This design was run with modified .lib files in place of the original ASAP7 PDK's. Gate delays, capacitances and power were changed (see the excerpt below), so these are not the results of the original ASAP7. The PDK's .lef, .gds and wire RC files are unchanged.

--- src/rtl/alu_multicycle_if.sv ---
// Request/response bundle between the issue logic and alu_multicycle.
// The master drives the operands and start_i; the slave returns the result and busy_o.
interface alu_multicycle_if #(
    parameter int WIDTH = 32
);
    logic             start_i;
    logic [2:0]       ALUCtrl_i;
    logic [WIDTH-1:0] data1_i;
    logic [WIDTH-1:0] data2_i;
    logic [WIDTH-1:0] data_o;
    logic             zero_o;
    logic             valid_o;
    logic             busy_o;

    modport master (
        output start_i, ALUCtrl_i, data1_i, data2_i,
        input  data_o, zero_o, valid_o, busy_o
    );

    modport slave (
        input  start_i, ALUCtrl_i, data1_i, data2_i,
        output data_o, zero_o, valid_o, busy_o
    );
endinterface

--- src/rtl/alu_multicycle.sv ---
// Execute-stage ALU: AND/OR/ADD/SUB in one cycle. When ALU_MUL_EN is defined, MUL is built
// as a WIDTH-step shift-add; without it, code 011 gets the illegal-code response.
module alu_multicycle #(
    parameter int WIDTH = 32
) (
    input logic              clk_i,
    input logic              rst_i,
    alu_multicycle_if.slave  bus
);
    logic [WIDTH-1:0] alu_res;
    logic             sc_fire;
    logic             mul_done;
    logic [WIDTH-1:0] acc_fin;
    logic [WIDTH-1:0] data_q, data_d;
    logic             zero_q, zero_d;
    logic             valid_q, valid_d;

    // Illegal codes, and 011 in the no-MUL build, fall through to a zero result.
    always_comb begin
        alu_res = '0;
        case (bus.ALUCtrl_i)
            3'b000:  alu_res = bus.data1_i & bus.data2_i;
            3'b001:  alu_res = bus.data1_i | bus.data2_i;
            3'b010:  alu_res = bus.data1_i + bus.data2_i;
            3'b110:  alu_res = bus.data1_i + ~bus.data2_i + WIDTH'(1);
            default: alu_res = '0;
        endcase
    end

`ifdef ALU_MUL_EN
    localparam int CW = (WIDTH > 1) ? $clog2(WIDTH) : 1;
    localparam logic [CW-1:0] LAST = CW'(WIDTH - 1);

    typedef enum logic {S_IDLE, S_MUL} state_e;
    state_e state_q, state_d;

    logic [WIDTH-1:0] mcand_q, mcand_d;
    logic [WIDTH-1:0] mplier_q, mplier_d;
    logic [WIDTH-1:0] acc_q, acc_d;
    logic [CW-1:0]    cnt_q, cnt_d;
    logic             mul_start;

    assign mul_start = (state_q == S_IDLE) && bus.start_i && (bus.ALUCtrl_i == 3'b011);
    assign sc_fire   = (state_q == S_IDLE) && bus.start_i && (bus.ALUCtrl_i != 3'b011);
    assign acc_fin   = acc_q + (mplier_q[0] ? mcand_q : '0);
    assign mul_done  = (state_q == S_MUL) && (cnt_q == LAST);
    assign bus.busy_o = (state_q == S_MUL);

    always_ff @(posedge clk_i or negedge rst_i) begin
        if (!rst_i) state_q <= S_IDLE;
        else        state_q <= state_d;
    end

    always_comb begin
        state_d = state_q;
        case (state_q)
            S_IDLE:  if (mul_start) state_d = S_MUL;
            S_MUL:   if (cnt_q == LAST) state_d = S_IDLE;
            default: state_d = S_IDLE;
        endcase
    end

    always_comb begin
        mcand_d  = mcand_q;
        mplier_d = mplier_q;
        acc_d    = acc_q;
        cnt_d    = cnt_q;
        if (mul_start) begin
            mcand_d  = bus.data1_i;
            mplier_d = bus.data2_i;
            acc_d    = '0;
            cnt_d    = '0;
        end else if (state_q == S_MUL) begin
            acc_d    = acc_fin;
            mcand_d  = mcand_q << 1;
            mplier_d = mplier_q >> 1;
            cnt_d    = cnt_q + CW'(1);
        end
    end

    always_ff @(posedge clk_i or negedge rst_i) begin
        if (!rst_i) begin
            mcand_q  <= '0;
            mplier_q <= '0;
            acc_q    <= '0;
            cnt_q    <= '0;
        end else begin
            mcand_q  <= mcand_d;
            mplier_q <= mplier_d;
            acc_q    <= acc_d;
            cnt_q    <= cnt_d;
        end
    end
`else
    assign sc_fire    = bus.start_i;
    assign mul_done   = 1'b0;
    assign acc_fin    = '0;
    assign bus.busy_o = 1'b0;
`endif

    always_comb begin
        data_d  = data_q;
        zero_d  = zero_q;
        valid_d = 1'b0;
        if (sc_fire) begin
            data_d  = alu_res;
            zero_d  = (alu_res == '0);
            valid_d = 1'b1;
        end else if (mul_done) begin
            data_d  = acc_fin;
            zero_d  = (acc_fin == '0);
            valid_d = 1'b1;
        end
    end

    always_ff @(posedge clk_i or negedge rst_i) begin
        if (!rst_i) begin
            data_q  <= '0;
            zero_q  <= 1'b1;
            valid_q <= 1'b0;
        end else begin
            data_q  <= data_d;
            zero_q  <= zero_d;
            valid_q <= valid_d;
        end
    end

    assign bus.data_o  = data_q;
    assign bus.zero_o  = zero_q;
    assign bus.valid_o = valid_q;
endmodule
--- src/flat_wrapper.sv ---
// flat-port wrapper written by rule: the top's interface ports become plain ports
module alu_multicycle_flat 
#(
    parameter int WIDTH = 32
)
  (clk_i, rst_i, bus_start_i, bus_ALUCtrl_i, bus_data1_i, bus_data2_i, bus_data_o, bus_zero_o, bus_valid_o, bus_busy_o);
  alu_multicycle_if #(.WIDTH(WIDTH)) bus_i ();
  input logic clk_i;
  input logic rst_i;
  input wire logic [$bits(bus_i.start_i)-1:0] bus_start_i;
  input wire logic [$bits(bus_i.ALUCtrl_i)-1:0] bus_ALUCtrl_i;
  input wire logic [$bits(bus_i.data1_i)-1:0] bus_data1_i;
  input wire logic [$bits(bus_i.data2_i)-1:0] bus_data2_i;
  output wire logic [$bits(bus_i.data_o)-1:0] bus_data_o;
  output wire logic [$bits(bus_i.zero_o)-1:0] bus_zero_o;
  output wire logic [$bits(bus_i.valid_o)-1:0] bus_valid_o;
  output wire logic [$bits(bus_i.busy_o)-1:0] bus_busy_o;
  assign bus_i.start_i = bus_start_i;
  assign bus_i.ALUCtrl_i = bus_ALUCtrl_i;
  assign bus_i.data1_i = bus_data1_i;
  assign bus_i.data2_i = bus_data2_i;
  assign bus_data_o = bus_i.data_o;
  assign bus_zero_o = bus_i.zero_o;
  assign bus_valid_o = bus_i.valid_o;
  assign bus_busy_o = bus_i.busy_o;
  alu_multicycle #(.WIDTH(WIDTH)) u_core (.clk_i(clk_i), .rst_i(rst_i), .bus(bus_i));
endmodule
--- config.mk ---
export PLATFORM = asap7
export DESIGN_NAME = alu_multicycle_flat
export DESIGN_NICKNAME = d
export VERILOG_FILES = /design/src/rtl/alu_multicycle_if.sv /design/src/rtl/alu_multicycle.sv /design/src/flat_wrapper.sv
export SDC_FILE = /design/constraint.sdc
export NUM_CORES = 1
export LEC_CHECK = 0
export BC_NLDM_LIB_FILES = /design/modified/asap7sc7p5t_AO_RVT_FF_nldm_211120.lib /design/modified/asap7sc7p5t_INVBUF_RVT_FF_nldm_220122.lib /design/modified/asap7sc7p5t_OA_RVT_FF_nldm_211120.lib /design/modified/asap7sc7p5t_SIMPLE_RVT_FF_nldm_211120.lib /design/modified/asap7sc7p5t_SEQ_RVT_FF_nldm_220123.lib
export BUFFER_PORTS_ARGS = -buffer_cell BUFx2_ASAP7_75t_R
export CORE_MARGIN = 0.5
export CORE_UTILIZATION = 36
export CORNER = BC
export CTS_CLUSTER_DIAMETER = 40
export DETAILED_ROUTE_END_ITERATION = 12
export PLACE_DENSITY = 0.57
export SLEW_MARGIN = 20
export SYNTH_ARGS = -nofsm -noshare
export SYNTH_HDL_FRONTEND = slang
export SYNTH_SLANG_ARGS = --single-unit
--- constraint.sdc ---
# times in ps, capacitances in fF
create_clock -name clk_i -period 450 [get_ports clk_i]
set_clock_uncertainty 20 [all_clocks]
set_input_delay 0 -clock clk_i [delete_from_list [all_inputs] [get_ports clk_i]]
set_output_delay 0 -clock clk_i [all_outputs]
set_load 1 [all_outputs]
--- asap7_excerpts/config.mk ---
# Excerpt of asap7/config.mk
# A value set with ?= is a default, which the design's own settings replace.
export DONT_USE_CELLS          = *x1p*_ASAP7* *xp*_ASAP7*
export DONT_USE_CELLS          += SDF* ICG*
export IO_PLACER_H             ?= M4
export IO_PLACER_V             ?= M5
export MIN_ROUTING_LAYER       ?= M2
export MIN_CLK_ROUTING_LAYER   ?= M4
export MAX_ROUTING_LAYER       ?= M7
--- asap7_excerpts/tech.lef ---
# Excerpt of asap7/lef/asap7_tech_1x_201209.lef
LAYER M1
  TYPE ROUTING ;
  DIRECTION VERTICAL ;
  PITCH 0.036 ;
  WIDTH 0.018 ;
END M1
LAYER M2
  TYPE ROUTING ;
  DIRECTION HORIZONTAL ;
  WIDTH 0.018 ;
  PITCH 0.045 0.036 ;
END M2
LAYER M3
  TYPE ROUTING ;
  DIRECTION VERTICAL ;
  PITCH 0.036 ;
  WIDTH 0.018 ;
END M3
LAYER M4
  TYPE ROUTING ;
  DIRECTION HORIZONTAL ;
  PITCH 0.048 ;
  WIDTH 0.024 ;
END M4
LAYER M5
  TYPE ROUTING ;
  DIRECTION VERTICAL ;
  PITCH 0.048 ;
  WIDTH 0.024 ;
END M5
LAYER M6
  TYPE ROUTING ;
  DIRECTION HORIZONTAL ;
  PITCH 0.064 ;
  WIDTH 0.032 ;
END M6
LAYER M7
  TYPE ROUTING ;
  DIRECTION VERTICAL ;
  PITCH 0.064 ;
  WIDTH 0.032 ;
  TYPE ROUTING ;
  DIRECTION VERTICAL ;
END M7
# Excerpt of asap7/lef/asap7sc7p5t_28_R_1x_220121a.lef
SITE asap7sc7p5t
  CLASS CORE ;
  SIZE 0.054 BY 0.270 ;
END asap7sc7p5t
--- asap7_excerpts/setRC.tcl ---
# Excerpt of asap7/setRC.tcl
# kohm/um and fF/um, for estimates until the routed wires are extracted.
set_layer_rc -layer M2 -resistance 4.62311E-02 -capacitance 1.84542E-01
set_layer_rc -layer M3 -resistance 3.63251E-02 -capacitance 1.53955E-01
set_layer_rc -layer M4 -resistance 2.03083E-02 -capacitance 1.89434E-01
set_layer_rc -layer M5 -resistance 1.93005E-02 -capacitance 1.71593E-01
set_layer_rc -layer M6 -resistance 1.18619E-02 -capacitance 1.76146E-01
set_layer_rc -layer M7 -resistance 1.25311E-02 -capacitance 1.47030E-01
set_wire_rc -signal -resistance 3.23151E-02 -capacitance 1.73323E-01
set_wire_rc -clock -resistance 5.13971E-02 -capacitance 1.44549E-01
--- asap7_excerpts/modified/cells.lib ---
/* modified .lib: these are not the original PDK's values */
/* Excerpt of the modified library that the flow read. It holds, for a selection of cell families,
   the type with the most total area after synthesis of the first run. It also covers part of the
   worst setup path after synthesis of the first run. Delay tables are given for some arcs of that
   path, cut to the rows and columns near its slews and loads. Where several tables fit an arc's
   edges, the slowest sets its delay; tables that set no delay on this path are left out. The other
   tables are samples, cut to their first index points. All files have the units and conditions of
   the first. Other cells, attributes and tables are omitted. */
/* /design/modified/asap7sc7p5t_AO_RVT_FF_nldm_211120.lib (modified) */
library (asap7sc7p5t_AO_RVT_FF_nldm_211120) {
  delay_model : table_lookup;
  capacitive_load_unit (1,ff);
  leakage_power_unit : "1pW";
  time_unit : "1ps";
  voltage_unit : "1V";
  nom_voltage : 0.77;
  lu_table_template (delay_template_7x7_x1) {
    variable_1 : input_net_transition;
    variable_2 : total_output_net_capacitance;
  }
  cell (AO21x1_ASAP7_75t_R) {
    area : 0.08748;
    leakage_power () {
      value : 79.5546;
    }
    pin (Y) {
      direction : output;
      function : "(A1 * A2) + (B)";
    }
    pin (A1) {
      direction : input;
      capacitance : 0.663409;
    }
    pin (A2) {
      direction : input;
      capacitance : 0.678565;
    }
    pin (B) {
      direction : input;
      capacitance : 0.678875;
    }
  }
  cell (AO22x2_ASAP7_75t_R) {
    area : 0.1458;
    pin (Y) {
      direction : output;
      function : "(A1 * A2) + (B1 * B2)";
      timing () {
        related_pin : "B1";
        timing_sense : positive_unate;
        timing_type : combinational;
        when : "(!A1 * A2 * B2)";
        cell_fall (delay_template_7x7_x1) {
          index_1 ("20, 40");
          index_2 ("1.44, 2.88, 5.76");
          values ( \
            "40.3338, 44.6464, 51.8172", \
            "49.7911, 54.2099, 61.414" \
          );
        }
      }
    }
    pin (A1) {
      direction : input;
      capacitance : 0.612793;
    }
    pin (A2) {
      direction : input;
      capacitance : 0.666014;
    }
    pin (B1) {
      direction : input;
      capacitance : 0.652038;
    }
    pin (B2) {
      direction : input;
      capacitance : 0.69418;
    }
  }
}
/* /design/modified/asap7sc7p5t_INVBUF_RVT_FF_nldm_220122.lib (modified) */
library (asap7sc7p5t_INVBUF_RVT_FF_nldm_211120) {
  lu_table_template (delay_template_7x7_x1) {
    variable_1 : input_net_transition;
    variable_2 : total_output_net_capacitance;
  }
  cell (BUFx2_ASAP7_75t_R) {
    area : 0.0729;
    leakage_power () {
      value : 86.1088;
    }
    pin (Y) {
      direction : output;
      function : "A";
      timing () {
        related_pin : "A";
        timing_sense : positive_unate;
        timing_type : combinational;
        cell_rise (delay_template_7x7_x1) {
          index_1 ("5, 10, 20");
          index_2 ("1.44, 2.88, 5.76");
          values ( \
            "13.4747, 15.9031, 20.2092", \
            "15.0938, 17.516, 21.8248", \
            "17.9631, 20.3702, 24.6681" \
          );
        }
      }
    }
    pin (A) {
      direction : input;
      capacitance : 0.732843;
    }
  }
  cell (INVx1_ASAP7_75t_R) {
    area : 0.04374;
    leakage_power () {
      value : 30.3331;
    }
    pin (Y) {
      direction : output;
      function : "!A";
      timing () {
        related_pin : "A";
        timing_sense : negative_unate;
        timing_type : combinational;
        cell_rise (delay_template_7x7_x1) {
          index_1 ("5, 10");
          index_2 ("2.88, 5.76, 11.52");
          values ( \
            "10.0635, 17.0189, 30.9221", \
            "11.5811, 18.5728, 32.4479" \
          );
        }
      }
    }
    pin (A) {
      direction : input;
      capacitance : 0.676879;
    }
  }
}
/* /design/modified/asap7sc7p5t_OA_RVT_FF_nldm_211120.lib (modified) */
library (asap7sc7p5t_OA_RVT_FF_nldm_211120) {
  lu_table_template (delay_template_7x7_x1) {
    variable_1 : input_net_transition;
    variable_2 : total_output_net_capacitance;
  }
  cell (OA211x2_ASAP7_75t_R) {
    area : 0.11664;
    pin (Y) {
      direction : output;
      function : "(A1 * B * C) + (A2 * B * C)";
      timing () {
        related_pin : "A1";
        timing_sense : positive_unate;
        timing_type : combinational;
        cell_fall (delay_template_7x7_x1) {
          index_1 ("10, 20, 40");
          index_2 ("1.44, 2.88");
          values ( \
            "24.7849, 27.7505", \
            "27.0695, 30.0172", \
            "31.4084, 34.4131" \
          );
        }
      }
    }
    pin (A1) {
      direction : input;
      capacitance : 0.611518;
    }
    pin (A2) {
      direction : input;
      capacitance : 0.644573;
    }
    pin (B) {
      direction : input;
      capacitance : 0.493829;
    }
    pin (C) {
      direction : input;
      capacitance : 0.505405;
    }
  }
  cell (OA21x2_ASAP7_75t_R) {
    area : 0.10206;
    leakage_power () {
      value : 138.52;
    }
    pin (Y) {
      direction : output;
      function : "(A1 * B) + (A2 * B)";
    }
    pin (A1) {
      direction : input;
      capacitance : 0.698743;
    }
    pin (A2) {
      direction : input;
      capacitance : 0.732794;
    }
    pin (B) {
      direction : input;
      capacitance : 0.719043;
    }
  }
}
/* /design/modified/asap7sc7p5t_SIMPLE_RVT_FF_nldm_211120.lib (modified) */
library (asap7sc7p5t_SIMPLE_RVT_FF_nldm_250407) {
  lu_table_template (delay_template_7x7) {
    variable_1 : input_net_transition;
    variable_2 : total_output_net_capacitance;
  }
  power_lut_template (power_template_7x7) {
    variable_1 : input_transition_time;
    variable_2 : total_output_net_capacitance;
  }
  cell (AND2x2_ASAP7_75t_R) {
    area : 0.08748;
    cell_leakage_power : 123.376;
    leakage_power () {
      value : 123.376;
    }
    pin (Y) {
      direction : output;
      function : "(A * B)";
    }
    pin (A) {
      direction : input;
      capacitance : 0.593803;
    }
    pin (B) {
      direction : input;
      capacitance : 0.605862;
    }
  }
  cell (AND5x1_ASAP7_75t_R) {
    area : 0.11664;
    pin (Y) {
      direction : output;
      function : "(A * B * C * D * E)";
      timing () {
        related_pin : "B";
        timing_sense : positive_unate;
        timing_type : combinational;
        cell_rise (delay_template_7x7) {
          index_1 ("10, 20, 40, 80");
          index_2 ("5.76, 11.52");
          values ( \
            "66.367, 91.8406", \
            "69.555, 95.0501", \
            "75.4099, 101.012", \
            "83.4507, 109.495" \
          );
        }
      }
    }
    pin (A) {
      direction : input;
      capacitance : 0.59407;
    }
    pin (B) {
      direction : input;
      capacitance : 0.547091;
    }
    pin (C) {
      direction : input;
      capacitance : 0.545607;
    }
    pin (D) {
      direction : input;
      capacitance : 0.545269;
    }
    pin (E) {
      direction : input;
      capacitance : 0.588425;
    }
  }
  cell (MAJx2_ASAP7_75t_R) {
    area : 0.13122;
    cell_leakage_power : 131.059;
    leakage_power () {
      value : 131.059;
    }
    pin (Y) {
      direction : output;
      function : "(A * B) + (A * C) + (B * C)";
      timing () {
        related_pin : "C";
        timing_sense : positive_unate;
        timing_type : combinational;
        when : "(!A * B)";
        cell_fall (delay_template_7x7) {
          index_1 ("5, 10, 20, 40, 80, 160");
          index_2 ("1.44, 2.88");
          values ( \
            "19.4787, 22.0238", \
            "20.8327, 23.3755", \
            "23.2751, 25.8125", \
            "27.2151, 29.8201", \
            "32.8908, 35.6421", \
            "41.1653, 44.1324" \
          );
        }
      }
      internal_power () {
        related_pin : "C";
        rise_power (power_template_7x7) {
          index_1 ("5, 10");
          index_2 ("1.44, 2.88");
          values ( \
            "0.53198, 0.545577", \
            "0.524901, 0.538743" \
          );
        }
      }
    }
    pin (A) {
      direction : input;
      capacitance : 0.646887;
    }
    pin (B) {
      direction : input;
      capacitance : 1.22569;
    }
    pin (C) {
      direction : input;
      capacitance : 1.05552;
    }
  }
  cell (NAND2x1_ASAP7_75t_R) {
    area : 0.08748;
    cell_leakage_power : 89.818;
    leakage_power () {
      value : 89.818;
    }
    pin (Y) {
      direction : output;
      function : "(!A) + (!B)";
      timing () {
        related_pin : "A";
        timing_sense : negative_unate;
        timing_type : combinational;
        cell_rise (delay_template_7x7) {
          index_1 ("5, 10, 20");
          index_2 ("0.72, 1.44, 2.88");
          values ( \
            "10.5467, 13.2698, 18.563", \
            "12.7758, 15.5152, 20.8444", \
            "16.7202, 19.9796, 25.519" \
          );
        }
      }
    }
    pin (A) {
      direction : input;
      capacitance : 1.03582;
    }
    pin (B) {
      direction : input;
      capacitance : 1.03733;
    }
  }
  cell (NOR2x1_ASAP7_75t_R) {
    area : 0.08748;
    cell_leakage_power : 70.6443;
    leakage_power () {
      value : 70.6443;
    }
    pin (Y) {
      direction : output;
      function : "(!A * !B)";
      timing () {
        related_pin : "A";
        timing_sense : negative_unate;
        timing_type : combinational;
        cell_rise (delay_template_7x7) {
          index_1 ("5, 10");
          index_2 ("0.72, 1.44");
          values ( \
            "6.6585, 8.51233", \
            "7.85451, 9.76751" \
          );
        }
      }
    }
    pin (A) {
      direction : input;
      capacitance : 1.40538;
    }
    pin (B) {
      direction : input;
      capacitance : 1.42441;
    }
  }
  cell (OR2x2_ASAP7_75t_R) {
    area : 0.08748;
    cell_leakage_power : 182.626;
    leakage_power () {
      value : 182.626;
    }
    pin (Y) {
      direction : output;
      function : "(A) + (B)";
      timing () {
        related_pin : "A";
        timing_sense : positive_unate;
        timing_type : combinational;
        cell_rise (delay_template_7x7) {
          index_1 ("5, 10");
          index_2 ("1.44, 2.88");
          values ( \
            "12.8553, 14.9751", \
            "14.26, 16.3742" \
          );
        }
      }
    }
    pin (A) {
      direction : input;
      capacitance : 0.568378;
    }
    pin (B) {
      direction : input;
      capacitance : 0.566322;
    }
  }
  cell (TIEHIx1_ASAP7_75t_R) {
    area : 0.04374;
    cell_leakage_power : 1.78158;
    leakage_power () {
      value : 1.78158;
    }
    pin (H) {
      direction : output;
      function : "1";
    }
  }
  cell (XNOR2x1_ASAP7_75t_R) {
    area : 0.17496;
    pin (Y) {
      direction : output;
      function : "(A * B) + (!A * !B)";
      timing () {
        related_pin : "B";
        timing_sense : positive_unate;
        timing_type : combinational;
        when : "A";
        cell_fall (delay_template_7x7) {
          index_1 ("20, 40");
          index_2 ("0.72, 1.44");
          values ( \
            "19.7116, 21.6702", \
            "24.5192, 26.5384" \
          );
        }
      }
    }
    pin (A) {
      direction : input;
      capacitance : 2.25283;
    }
    pin (B) {
      direction : input;
      capacitance : 2.27698;
    }
  }
  cell (XNOR2x2_ASAP7_75t_R) {
    area : 0.16038;
    cell_leakage_power : 260.877;
    leakage_power () {
      value : 260.877;
    }
    pin (Y) {
      direction : output;
      function : "(A * B) + (!A * !B)";
      internal_power () {
        related_pin : "B";
        rise_power (power_template_7x7) {
          index_1 ("5, 10");
          index_2 ("1.44, 2.88");
          values ( \
            "1.84501, 1.87413", \
            "1.82739, 1.85476" \
          );
        }
      }
    }
    pin (A) {
      direction : input;
      capacitance : 1.4502;
    }
    pin (B) {
      direction : input;
      capacitance : 1.35922;
    }
  }
}
/* /design/modified/asap7sc7p5t_SEQ_RVT_FF_nldm_220123.lib (modified) */
library (asap7sc7p5t_SEQ_RVT_FF_nldm_220123) {
  lu_table_template (delay_template_7x7) {
    variable_1 : input_net_transition;
    variable_2 : total_output_net_capacitance;
  }
  power_lut_template (passive_power_template_7x1) {
    variable_1 : input_transition_time;
  }
  cell (DFFASRHQNx1_ASAP7_75t_R) {
    area : 0.37908;
    leakage_power () {
      value : 221.178;
    }
    pin (QN) {
      direction : output;
      function : "IQN";
      timing () {
        related_pin : "CLK";
        timing_sense : non_unate;
        timing_type : rising_edge;
        cell_rise (delay_template_7x7) {
          index_1 ("5, 10, 20");
          index_2 ("0.72, 1.44, 2.88");
          values ( \
            "38.7911, 42.4996, 48.6207", \
            "40.382, 44.1011, 50.2251", \
            "43.2251, 46.9447, 53.0682" \
          );
        }
      }
    }
    pin (CLK) {
      direction : input;
      capacitance : 0.447805;
      internal_power () {
        when : "(!D * !RESETN * !SETN * !QN)";
        rise_power (passive_power_template_7x1) {
          index_1 ("5, 10, 20");
          values ( \
            "0.471645, 0.464821, 0.458211" \
          );
        }
      }
    }
    pin (D) {
      direction : input;
      capacitance : 0.554852;
    }
    pin (RESETN) {
      direction : input;
      capacitance : 0.714589;
    }
    pin (SETN) {
      direction : input;
      capacitance : 1.03637;
    }
    ff (IQN,IQNN) {
      clear : "!SETN";
      clocked_on : "CLK";
      next_state : "!D";
      preset : "!RESETN";
    }
  }
}
# results with the modified .lib
# After elaboration in Yosys (flattened, before gate mapping)

Cells that the tools add are included.

Bits in read-only memories: 0
Flip-flop bits (word level): 34
Memory bits (writable): 0
Memories: 0
Bits in latches: 0
Bits of input ports: 70

Multipliers: 0
Mux-type cells: 4
Add/sub/neg operators: 3
Bitwise logic cells: 3
Div/mod/pow operators: 0
Reductions and logical operators: 2
Shift-type cells: 0
Eq/ne operators: 3
Order comparisons: 0

Operators by type and width:

| kind                                                            | number |
|---|---|
| 32-bit one-hot mux with 4 select lines                          | 1 |
| 32-bit adder                                                    | 2 |
| 32-bit by 1-bit adder with 32-bit output, second input constant | 1 |
| 32-bit AND                                                      | 1 |
| 32-bit logical NOT                                              | 1 |
| 32-bit two-way mux                                              | 1 |
| 32-bit inverter                                                 | 1 |
| 32-bit bitwise OR                                               | 1 |
| 3-bit by 1-bit == test with 1-bit output, second input constant | 1 |
| 3-bit by 2-bit == test with 1-bit output, second input constant | 1 |
| 3-bit == test, second input constant                            | 1 |
| 3-bit logical NOT                                               | 1 |
| 1-bit two-way mux                                               | 2 |

# Logic depth before layout (Yosys ltp)

Gate-level depths: netlist of the first run.

Depth in word-level cells: 6
Depth in mapped cells: 14
Gate-level depth less buffers: 14

# Least setup slack after synthesis of the first run

OpenSTA, ideal clock, no wires.

Path type: input port to flip-flop
From: input port bus_data1_i[1]
To: register u_core.zero_q (netlist: u_core.bus.zero_o)
Path slack: -31.1 ps
Required time: 413.8 ps
Arrival: 444.9 ps
Stages: 13
Path through: INVx1 > FAx1 > MAJx2 > MAJx2 > AO21x2 > AO22x2 > OA211x2 > AO221x2 > XNOR2x1 > AOI221x1 > AND5x1 > AND5x1 > AO32x2

Cells in the longest elaborated chain, start to end: 5
Elaborated cells on any way between the ends: 8
Those cells by class: add/sub (3); mux (2); bitwise (2); reduce/logical (1)

RTL lines:

| element                                    | RTL line              | RTL |
|---|---|---|
| start, declared                            | flat_wrapper.sv:12    | `input wire logic [$bits(bus_i.data1_i)-1:0] bus_data1_i;` |
| 32-bit adder                               | alu_multicycle.sv:25  | `3'b110: alu_res = bus.data1_i + ~bus.data2_i + WIDTH'(1);` |
| 32-bit by 1-bit adder with 32-bit output   | alu_multicycle.sv:25  |  |
| 32-bit one-hot mux with 4 select lines (*) | alu_multicycle.sv:21  | `case (bus.ALUCtrl_i)` |
| 32-bit logical NOT (*)                     | alu_multicycle.sv:107 | `zero_d = (alu_res == '0);` |
| 1-bit two-way mux (*)                      | alu_multicycle.sv:105 | `if (sc_fire) begin` |
| end signal, assigned                       | alu_multicycle.sv:123 | `zero_q <= zero_d;` |
| end, declared                              | alu_multicycle.sv:15  | `logic zero_q, zero_d;` |

Mark *: on every way between the ends. The rest lies on a longest branch, timed or not. The select of a mux whose other input is x is not followed.
A chain may end at the register's enable or synchronous reset.

# Worst setup path after layout of the first run

From: input port bus_data1_i[0]
To: register u_core.zero_q (netlist: u_core.bus.zero_o)

Same word-level chain as after synthesis.

# Cells and area after synthesis of the first run, for the excerpt's cell types

Instances and area:

| cell type                     | number | area (um^2) |
|---|---|---|
| DFFASRHQNx1                   | 34     | 12.889 |
| XNOR2x2                       | 69     | 11.066 |
| MAJx2                         | 71     | 9.317 |
| AND2x2                        | 91     | 7.961 |
| AO21x1                        | 78     | 6.823 |
| NAND2x1                       | 68     | 5.949 |
| OA21x2                        | 52     | 5.307 |
| INVx1                         | 91     | 3.980 |
| BUFx2                         | 29     | 2.114 |
| OR2x2                         | 23     | 2.012 |
| OA211x2                       | 15     | 1.750 |
| NOR2x1                        | 13     | 1.137 |
| AND5x1                        | 8      | 0.933 |
| XNOR2x1                       | 1      | 0.175 |
| AO22x2                        | 1      | 0.146 |
| TIEHIx1                       | 1      | 0.044 |
| types not in the excerpt (39) | 276    | 36.844 |
| all cells                     | 921    | 108.446 |

# Cell delays on the worst setup path before layout of the first run

OpenSTA, ideal clock, no wires.

Path type: input port to flip-flop
Input arrival: 0.0 ps

Arc by arc:

| cell type | pins   | transitions | input transition (ps) | load capacitance (fF) | cell delay (ps) | arrival at the output (ps) |
|---|---|---|---|---|---|---|
| INVx1     | A->Y   | fall->rise  | 0.0                   | 4.83                  | 13.2            | 13.2 |
| FAx1      | B->CON | rise->fall  | 27.6                  | 3.93                  | 32.0            | 45.3 |
| MAJx2     | C->Y   | fall->fall  | 47.1                  | 1.06                  | 27.5            | 72.8 |
| MAJx2     | C->Y   | fall->fall  | 8.3                   | 2.84                  | 22.8            | 95.6 |
| AO21x2    | A1->Y  | fall->fall  | 12.3                  | 4.00                  | 40.7            | 136.3 |
| AO22x2    | B1->Y  | fall->fall  | 24.6                  | 2.70                  | 46.3            | 182.6 |
| OA211x2   | A1->Y  | fall->fall  | 20.1                  | 1.84                  | 27.9            | 210.5 |
| AO221x2   | B1->Y  | fall->fall  | 13.0                  | 2.96                  | 49.4            | 259.9 |
| XNOR2x1   | B->Y   | fall->fall  | 24.6                  | 0.99                  | 21.6            | 281.5 |
| AOI221x1  | A2->Y  | fall->rise  | 13.7                  | 1.58                  | 27.1            | 308.6 |
| AND5x1    | B->Y   | rise->rise  | 38.8                  | 0.55                  | 51.9            | 360.5 |
| AND5x1    | C->Y   | rise->rise  | 19.1                  | 0.55                  | 47.9            | 408.3 |
| AO32x2    | A3->Y  | rise->rise  | 19.1                  | 0.55                  | 36.5            | 444.9 |

Arrival: 444.9 ps
Required time: 413.8 ps
Path slack: -31.1 ps

# results with the modified .lib
==> results of run 1 <==
metal layers:
| metal | routed length [microns] | track usage | up-vias |
|---|---|---|---|
| M6 | 0 | 0 | 0 |
| M7 | 0 | 0 | - |
| M4 | 218 | 0.0138 | 65 |
| M5 | 53 | 0.0146 | 0 |
| M3 | 1410 | 0.211 | 452 |
| M2 | 1260 | 0.267 | 5397 |
| M1 | - | - | 3889 |
critical path, cell delays in order:
cell      delay (ps)
BUFx3             14
NAND2x2           14
FAx1              21
MAJx2             25
MAJx2             20
AO21x2            40
AO22x2            48
OA211x2           28
AO221x2           50
XNOR2x1           21
AOI221x1          27
AND5x1            55
AND5x1            45
AO32x2            37
stage by stage:
stage / setup TNS [ps] / area (sq um)
finish: 0 / 138
global route: 0 / 138
CTS: 0 / 138
detailed placement: -38.8 / 136
global placement: -34.6 / 136
floorplan: -15.8 / 110
what timing repair did:
item                                   in CTS  in global routing
hold buffers                                9                  0
setup endpoints to repair                   0                  1
endpoints found under the hold margin      41                  0
resized for setup                           0                  1
setup buffers                               0                  1
layout by cell type (no fill, tap or decap), types with 6 or more instances in the layout:
| cell | count |
|---|---|
| BUFx3 | 211 |
| OAI21x1 | 8 |
| NOR2x1 | 13 |
| AO31x2 | 9 |
| OA21x2 | 52 |
| AOI211x1 | 6 |
| XNOR2x2 | 69 |
| AND4x1 | 17 |
| TIEHIx1 | 34 |
| OR2x2 | 23 |
| BUFx2 | 111 |
| AO22x1 | 8 |
| AO221x1 | 18 |
| XOR2x2 | 29 |
| INVx1 | 89 |
| DFFASRHQNx1 | 34 |
| AO21x1 | 78 |
| AOI21x1 | 21 |
| AND2x2 | 91 |
| NAND2x1 | 67 |
| AND5x1 | 8 |
| BUFx6f | 9 |
| OA211x2 | 15 |
| AO32x1 | 15 |
| OR4x1 | 11 |
| OR3x1 | 11 |
| AOI22x1 | 9 |
| AOI221x1 | 15 |
| MAJx2 | 71 |
| AND3x1 | 39 |
area by class of cell:
| cell class | count | area, sq um | share of cell area |
|---|---|---|---|
| multi-input combinational | 741 | 86.9 | 0.630 |
| timing repair buffer | 331 | 27.9 | 0.202 |
| sequential | 34 | 12.9 | 0.0935 |
| inverter | 92 | 4.07 | 0.0295 |
| tap | 128 | 3.73 | 0.0271 |
| tie | 35 | 1.53 | 0.0111 |
| clock buffer | 8 | 0.860 | 0.00624 |
flip-flops by register name, summed over array words and instances, names as in the netlist:
signal              flops
u_core.bus.data_o      32
u_core.bus.valid_o      1
u_core.bus.zero_o       1
power by group through the flow:
stage / sequential [mW] / clock [mW] / combinational, mW
2_1_floorplan: 0.163 / 0 / 0.503
3_3_place_gp: 0.163 / 0 / 0.719
3_5_place_dp: 0.163 / 0 / 0.721
4_1_cts: 0.160 / 0.106 / 0.725
5_1_grt: 0.161 / 0.109 / 0.747
6_report: 0.160 / 0.105 / 0.725
final timing paths:
kind	slack [ps]	endpoint	start	cells past startpoint
worst min-delay path	1	u_core.bus.data_o[2]$_DFFE_PN0P_	rst_i	5
worst max register to register	321	u_core.bus.data_o[31]$_DFFE_PN0P_	u_core.bus.data_o[31]$_DFFE_PN0P_	2
worst min register to register	31	u_core.bus.data_o[23]$_DFFE_PN0P_	u_core.bus.data_o[23]$_DFFE_PN0P_	2
min in group clk_i	2	u_core.bus.data_o[14]$_DFFE_PN0P_	bus_start_i	6
max in group asynchronous	359	u_core.bus.zero_o$_DFFE_PN1P_	rst_i	5
worst max-delay path	9	u_core.bus.zero_o$_DFFE_PN1P_	bus_data1_i[0]	14
cell families (layout without fill, tap and decap cells):
| kind of cell | count (synthesis) | after routing |
|---|---|---|
| other | 2 | 35 |
| and+or+nand+nor | 290 | 290 |
| buffers and inverters | 144 | 431 |
| xor gates and xnor gates | 99 | 99 |
| AOI/OAI and AO/OA | 279 | 279 |
| adders and majority gates | 73 | 73 |
| DFF | 34 | 34 |
==> metrics.txt, run 1 <==
Final Util=0.462; Max Cap Violations=0; maximum VDD drop=around 0.0017 V; Design Power=roughly 0.99 mW; top cell type's share of synthesized area=0.119; wire length per cell=2.15 microns; largest net degree at the start of global routing=59; gr usage total=0.105; Adder-Cell Fraction of Synth Area=0.0897; DIE WIDTH=between 15 and 20 microns; Post-Route WL=just under 3000 microns; routed vias=9803; post-route minimum period=between 400 and 500 ps; GRT Residual Overflow=0; # port buffers=between 100 and 150; Setup WS pre-CTS=-38.8 ps; Startpoint Class=input port; largest family of logic cells by synthesized area=compound AO/OA/AOI/OAI gates; Rows=64; fin nets=between 1k and 1.5k; switching part of the total=0.312; drt pass-1 iters=4; first-pass GRT wire length=about 4500 microns; final setup violation count=0; Worst EP required=~460 ps; Fmax achieved=approximately 2.3 GHz; register area share after synthesis=0.119; clock power share=0.106; filler instances=1689; DRC viols=0; post-route ant nets=0; Hold Path Class=in2async; Worst Setup Path Type=in2reg; XOR/XNOR share of the synthesized area=0.147; Crit Path Max Fanout=5; post-synthesis compound-gate area fraction=0.320; I/O pin count=about 110; synthesis-to-finish area growth=27.1%; Die ar.=roughly 340 sq um; slew margin rel.=0.571; Die H=roughly 18 microns; CORE AREA=299 sq um; Clock Tree Buf Depth=2; CTS tree=built; ant diodes=0; Clock Latency Late Sink=~43 ps; worst hold slack=about 1.1 ps; H-tree depth=2; simple-gate share of the synthesized area=0.244; Initial Util=0.363; Max Transition Viols Final=0; FFs w/ async S/R, synth=1.00; RSZ-0062 raised after global routing=false; hpwl dp=2530 microns; vias in the first global route=8772; critical path endpoint category=register; Iter 0 DRT Violations=around 250; Mapped Cells=roughly 900; power share of the combinational group=0.732; routed vias/inst=approximately 7.2; Post-Place Cells=around 1.4k; Flop pwr share=0.162; Pleak=roughly 110 nW; outcome=completed; share of layout cells above drive strength 1=0.588; Num CTS Buffers=5; Slew @ Worst Pin=137 ps; Critical Path AT=approximately 450 ps; area leader, netlist=DFFASRHQNx1; clk sinks=34; Yosys cell types=between 50 and 60; post-synthesis area per instance=between 0.1 and 0.15 sq um; Clock transition at path regs=~14 ps; fin worst setup slack=about 9.4 ps; GPL Wtd Cong=around 0.63; Root Driver=BUFx4; Top FF cell, synth=DFFASRHQNx1; fin cells=~1.4k; Area contributors post-synth=DFFASRHQNx1, XNOR2x2, MAJx2, AND2x2, AO21x1; P_sw=around 0.31 mW; Seq cells post-synth=34; internal power=just under 0.7 mW; Mapped Area=between 100 and 150 sq um; commonest cells in the synthesized netlist=AND2x2, INVx1, AO21x1; final hold vios=0; Cell Pwr Density=between 7000 and 8000 nW/um^2; final worst-path cycle share=0.979; Syn. warnings=1
Note: power is estimated with default switching activity, not from simulation.
==> run 2: changes to the inputs <==
--- a/config.mk
+++ b/config.mk
@@ -12,7 +12,7 @@
 export CORNER = BC
 export CTS_CLUSTER_DIAMETER = 40
 export DETAILED_ROUTE_END_ITERATION = 12
-export PLACE_DENSITY = 0.57
+export PLACE_DENSITY = 0.55
 export SLEW_MARGIN = 20
 export SYNTH_ARGS = -nofsm -noshare
 export SYNTH_HDL_FRONTEND = slang
==> constraint.sdc (replaced) <==
# times in ps, capacitances in fF
create_clock -name clk_i -period 550 [get_ports clk_i]
set_clock_uncertainty 20 [all_clocks]
set_input_delay 0 -clock clk_i [delete_from_list [all_inputs] [get_ports clk_i]]
set_output_delay 0 -clock clk_i [all_outputs]
set_load 1 [all_outputs]
# results with the modified .lib
==> run 2 against run 1 <==
  * The flow now finishes with violations (hold timing)
  * Global-route usage fell by 0.31 points
  * Sequential share of layout area rose by 1.5 points
  * Register-to-register slack improved by 98 ps
  * Critical path depth did not move
  * Combinational power fell by 33%
  * Final area fell by 14%
  * Clock-buffer cell count fell by 2
  * Sequential cell count did not move
  * Routed wire length fell by 0.71%
  * Critical endpoint unchanged
  * Largest cell class unchanged
  * Highest routed layer unchanged
==> metrics.txt, run 2 (synthesized netlist as in run 1, its figures left out) <==
Clock transition at path regs=roughly 15 ps; Num CTS Buffers=5; ant diodes=0; fin nets=~1.1k; slowest stage cell, crit path=AND5x1; final setup violation count=0; Hold Path Class=in2async; most common cell after layout, fill and taps aside=BUFx2; Crit path largest cell delay=between 50 and 60 ps; Post-Route Setup TNS=0 ps; max reg flops=32; first-pass GRT wire length=4330 microns; Max Transition Viols Final=0; filler instances=between 1.5k and 2k; RSZ-0062 raised after global routing=false; maximum VDD drop=roughly 0.0015 V; Cell Pwr Density=around 5800 nW/um^2; Startpoint Class=input port; GPL Wtd Cong=0.593; Final Util=0.397; GRT Residual Overflow=0; Clock Tree Buf Depth=2; outcome=finished, violations left; post-route minimum period=473 ps; Critical Path AT=a little under 500 ps; wire length per cell=~2.5 microns; DRC viols=0; Fmax achieved=2.12 GHz; slew margin rel.=0.574; Crit Path Max Fanout=5; Die ar.=between 300 and 400 sq um; vias in the first global route=around 8k; CORE AREA=between 200 and 300 sq um; H-tree depth=2; routed vias/inst=between 7 and 8; drt pass-1 iters=4; gr usage total=0.102; worst r2r path cells=2; Post-Route WL=roughly 3000 microns; # port buffers=103; Initial Util=0.363; Die H=approximately 18 microns; DIE WIDTH=between 15 and 20 microns; Cell Chain, Critical Path=BUFx2 > INVx1 > FAx1 > MAJx2 > MAJx2 > AO21x2 > AO22x2 > OA211x2 > AO221x2 > XNOR2x1 > AOI221x1 > AND5x1 > AND5x1 > AO32x2; final hold vios=5; Max Cap Violations=0; CTS tree=built; synthesis-to-finish area growth=9.37%; fin cells=1158; I/O pin count=roughly 110; Iter 0 DRT Violations=220; share of layout cells above drive strength 1=0.500; Root Driver=BUFx4; Rows=64; critical path endpoint category=register; hpwl dp=between 2000 and 2500 microns; final worst-path cycle share=0.859; commonest cells after routing, fill and taps aside=BUFx2, INVx1, AND2x2; post-route ant nets=0; Clock Latency Late Sink=between 40 and 50 ps; largest net degree at the start of global routing=roughly 60; Worst Setup Path Type=in2reg; failing checks=hold timing; Post-Place Cells=around 1.1k; Pleak=between 90 and 100 nW; clk sinks=34; worst hold slack=-3.24 ps; Worst EP required=558 ps; Post-CTS Setup Inserts=0; Slew @ Worst Pin=roughly 140 ps; routed vias=9091
[run 2: changes by cell type in the layout (fill, tap and decap cells not counted)]
| cell | change |
|---|---|
| INVx1 | +3 |
| NAND2x1 | +1 |
| INVx2 | -1 |
| BUFx3 | -204 |
| BUFx5 | -2 |
| BUFx2 | +2 |
| NAND2x2 | -1 |
| BUFx6f | -9 |
[run 2: cell type report]
type / count / area, sq um / area share
multi-input combinational: 741 / 86.8 / 0.732
timing repair buffer: 120 / 8.85 / 0.0746
tie: 35 / 1.53 / 0.0129
clock inverter: 2 / 0.102 / 0.000860
clock buffer: 6 / 0.627 / 0.00529
sequential: 34 / 12.9 / 0.109
inverter: 92 / 4.04 / 0.0341
tap: 128 / 3.73 / 0.0315
[run 2: path summary, 6_finish.rpt]
check                                                   from                                 to  slack [ps]
setup / recovery                              bus_data1_i[1]      u_core.bus.zero_o$_DFFE_PN1P_          77
hold / removal                                         rst_i   u_core.bus.data_o[2]$_DFFE_PN0P_          -3
setup reg to reg           u_core.bus.data_o[31]$_DFFE_PN0P_  u_core.bus.data_o[31]$_DFFE_PN0P_         420
hold reg to reg            u_core.bus.data_o[17]$_DFFE_PN0P_  u_core.bus.data_o[17]$_DFFE_PN0P_          31
max in group asynchronous                              rst_i      u_core.bus.zero_o$_DFFE_PN1P_         457
min in group clk_i                               bus_start_i   u_core.bus.data_o[7]$_DFFE_PN0P_           1
[run 2: per-layer routing]
layer	vias up	wire length, microns	GRT usage	share of wire
M4	60	212	0.0149	0.072
M7	-	0	0	0
M5	0	34	0.00966	0.012
M6	0	0	0	0
M3	465	1440	0.213	0.49
M1	3468	-	-	-
M2	5098	1240	0.252	0.42
[run 2: power breakdown]
part / switching [mW] / internal, mW
Clock: 0.0290 / 0.0425
Combinational: 0.204 / 0.282
Sequential: 0.00381 / 0.127
Total: 0.237 / 0.452
[run 2: worst max-delay path, delay by kind of cell]
kind,cells,cell delay [ps]
compound gates,6,240
simple gates,2,105
fa+ha+maj,3,75
buf+inv,2,35
xor+xnor,1,22
[run 2: what timing repair did]
item	4_1_cts	5_1_grt
hold endpoints to repair	42	0
hold buffers	10	0
gates resized for setup	0	0
[run 2: through the flow]
| step | worst slack [ps] | power [mW] | area, sq um | hold WS, ps |
|---|---|---|---|---|
| after floorplan | 68.9 | 0.544 | 110 | -47.1 |
| after global placement | 43.7 | 0.615 | 117 | 0.386 |
| after detailed placement | 38.4 | 0.616 | 117 | 0.413 |
| after CTS | 83.2 | 0.689 | 119 | 0.0537 |
| after global routing | 71.0 | 0.707 | 119 | 2.31 |
| final | 77.3 | 0.689 | 119 | -3.24 |
==> run 3: changes to the inputs <==
--- a/config.mk
+++ b/config.mk
@@ -7,12 +7,14 @@
 export LEC_CHECK = 0
 export BC_NLDM_LIB_FILES = /design/modified/asap7sc7p5t_AO_RVT_FF_nldm_211120.lib /design/modified/asap7sc7p5t_INVBUF_RVT_FF_nldm_220122.lib /design/modified/asap7sc7p5t_OA_RVT_FF_nldm_211120.lib /design/modified/asap7sc7p5t_SIMPLE_RVT_FF_nldm_211120.lib /design/modified/asap7sc7p5t_SEQ_RVT_FF_nldm_220123.lib
 export BUFFER_PORTS_ARGS = -buffer_cell BUFx2_ASAP7_75t_R
+export CELL_PAD_IN_SITES_DETAIL_PLACEMENT = 1
+export CELL_PAD_IN_SITES_GLOBAL_PLACEMENT = 2
 export CORE_MARGIN = 0.5
 export CORE_UTILIZATION = 36
 export CORNER = BC
 export CTS_CLUSTER_DIAMETER = 40
 export DETAILED_ROUTE_END_ITERATION = 12
-export PLACE_DENSITY = 0.55
+export PLACE_DENSITY = 0.78
 export SLEW_MARGIN = 20
 export SYNTH_ARGS = -nofsm -noshare
 export SYNTH_HDL_FRONTEND = slang
# results with the modified .lib
==> run 3 against run 2 <==
  * The flow still finishes with violations (hold timing)
  * Clock power grew 3.1%
  * Non-clock buffer count fell by 1
  * Core utilization is the same
  * Fmax decreased by 2.0%
  * Die area stayed put
  * Critical path type unchanged
==> metrics.txt, run 3 (synthesized netlist as in run 1, its figures left out) <==
# port buffers=between 100 and 150; H-tree depth=2; routed vias/inst=roughly 7.9; GRT Residual Overflow=0; Cell Pwr Density=5840 nW/um^2; FF-to-FF setup slack=421 ps; Post-Place Cells=1139; gr usage total=0.107; wire length per cell=2.62 microns; Flop pwr share=0.189; first-pass GRT wire length=approximately 4600 microns; Worst EP required=about 560 ps; Startpoint Class=input port; ant diodes=0; Slew @ Worst Pin=approximately 140 ps; Pleak=96.4 nW; critical path endpoint category=register; internal power=between 0.4 and 0.5 mW; post-route minimum period=482 ps; worst r2r path cells=2; outcome=finished, violations left; fin nets=1100; synthesis-to-finish area growth=9.37%; max reg flops=32; Post-Route Setup TNS=0 ps; Root Driver=BUFx4; RSZ-0062 raised after global routing=false; Crit Path Max Fanout=6; Die H=between 15 and 20 microns; most common cell after layout, fill and taps aside=BUFx2; FF-to-FF End=u_core.bus.data_o[31]$_DFFE_PN0P_; clk sinks=34; maximum VDD drop=approximately 0.0015 V; share of layout cells above drive strength 1=0.500; slowest stage cell, crit path=AND5x1; DRC viols=0; Hold Path Class=in2async; Initial Util=0.363; slew margin rel.=0.560; Critical Path AT=between 400 and 500 ps; routed vias=9105; Post-Route WL=a little over 3000 microns; Num CTS Buffers=5; Clock transition at path regs=around 16 ps; CTS tree=built; worst hold slack=-1.40 ps; delay-heaviest family, CP=compound AO/OA/AOI/OAI gates; Iter 0 DRT Violations=about 170; power share of the combinational group=0.705; drt pass-1 iters=5; clock power share=0.106; worst path bufs/invs=2; Clock Latency Late Sink=about 44 ps; Max Transition Viols Final=0; Worst Setup Path Type=in2reg; Cell Chain, Critical Path=BUFx2 > BUFx2 > NAND2x1 > FAx1 > MAJx2 > MAJx2 > AO21x2 > AO22x2 > OA211x2 > AO221x2 > XNOR2x1 > AOI221x1 > AND5x1 > AND5x1 > AO32x2; I/O pin count=105; Crit path largest cell delay=57 ps; failing checks=hold timing; final setup violation count=0; P_sw=approximately 0.24 mW; CORE AREA=299 sq um; final worst-path cycle share=0.877; vias in the first global route=8260; Clock Tree Buf Depth=2; worst r2r src=u_core.bus.data_o[31]$_DFFE_PN0P_; largest net degree at the start of global routing=approximately 60; Fmax achieved=2.07 GHz; PostCTS Resize Cnt=0; Die ar.=337 sq um; final hold vios=5; fin cells=between 1k and 1.5k; switching part of the total=0.347; Max Cap Violations=0; post-route ant nets=0; commonest cells after routing, fill and taps aside=BUFx2, INVx1, AND2x2; GPL Wtd Cong=around 0.6; Rows=64; hpwl dp=approximately 2500 microns; DIE WIDTH=18.4 microns
-- run 3: changes by cell type in the layout (fill, tap and decap cells not counted), sizes merged --
cell	before	now
BUF	126	125
-- run 3: stage by stage --
step | utilization | instance area [sq um] | power [mW] | setup WS, ps
2_1_floorplan | - | 110 | 0.544 | 68.9
3_3_place_gp | 0.392 | 117 | 0.616 | 42.0
3_5_place_dp | 0.392 | 117 | 0.617 | 37.1
4_1_cts | 0.397 | 119 | 0.693 | 69.5
5_1_grt | 0.397 | 119 | 0.712 | 59.0
6_report | 0.397 | 119 | 0.692 | 67.7
-- run 3: layer usage --
layer / vias up / track usage / wire, microns / share of wire
M7: - / 0 / 0 / 0
M6: 0 / 0 / 0 / 0
M5: 0 / 0.0121 / 40 / 0.013
M4: 64 / 0.00996 / 169 / 0.056
M3: 420 / 0.220 / 1490 / 0.49
M2: 5157 / 0.273 / 1330 / 0.44
M1: 3464 / - / - / -
-- run 3: power by group through the flow --
stage                     logic, mW  registers [mW]  clock network (mW)
final                         0.488           0.131              0.0737
after global routing          0.503           0.131              0.0779
after CTS                     0.487           0.131              0.0749
after detailed placement      0.484           0.134                   0
after global placement        0.483           0.133                   0
after floorplan               0.410           0.133                   0
-- run 3: worst max path at each step --
stage              startpoint                             to  slack (ps)  cells after the start
5_1_grt        bus_data2_i[0]  u_core.bus.zero_o$_DFFE_PN1P_          59                     15
4_1_cts        bus_data2_i[0]  u_core.bus.zero_o$_DFFE_PN1P_          69                     15
2_1_floorplan  bus_data1_i[1]  u_core.bus.zero_o$_DFFE_PN1P_          69                     13
3_3_place_gp   bus_data2_i[0]  u_core.bus.zero_o$_DFFE_PN1P_          42                     14
6_report       bus_data2_i[0]  u_core.bus.zero_o$_DFFE_PN1P_          68                     15
3_5_place_dp   bus_data1_i[1]  u_core.bus.zero_o$_DFFE_PN1P_          37                     14
-- run 3: worst min-delay path: cells and delay by family --
family	cells	cell delay (ps)
buffers and inverters	5	92
-- run 3: timing repair --
action / in CTS / in global routing
setup endpoints to repair: 0 / 0
setup buffers: 0 / 0
hold buffers: 10 / 0
hold endpoints to repair: 41 / 0
-- run 3: layout make-up --
| class | count | area, sq um |
|---|---|---|
| Fill cell | 1963 | 180 |
| Multi-Input combinational cell | 741 | 86.8 |
| Sequential cell | 34 | 12.9 |
| Timing Repair Buffer | 119 | 8.82 |
| Inverter | 92 | 4.04 |
| Tap cell | 128 | 3.73 |
| Tie cell | 35 | 1.53 |
| Clock buffer | 6 | 0.627 |
| Clock inverter | 2 | 0.131 |
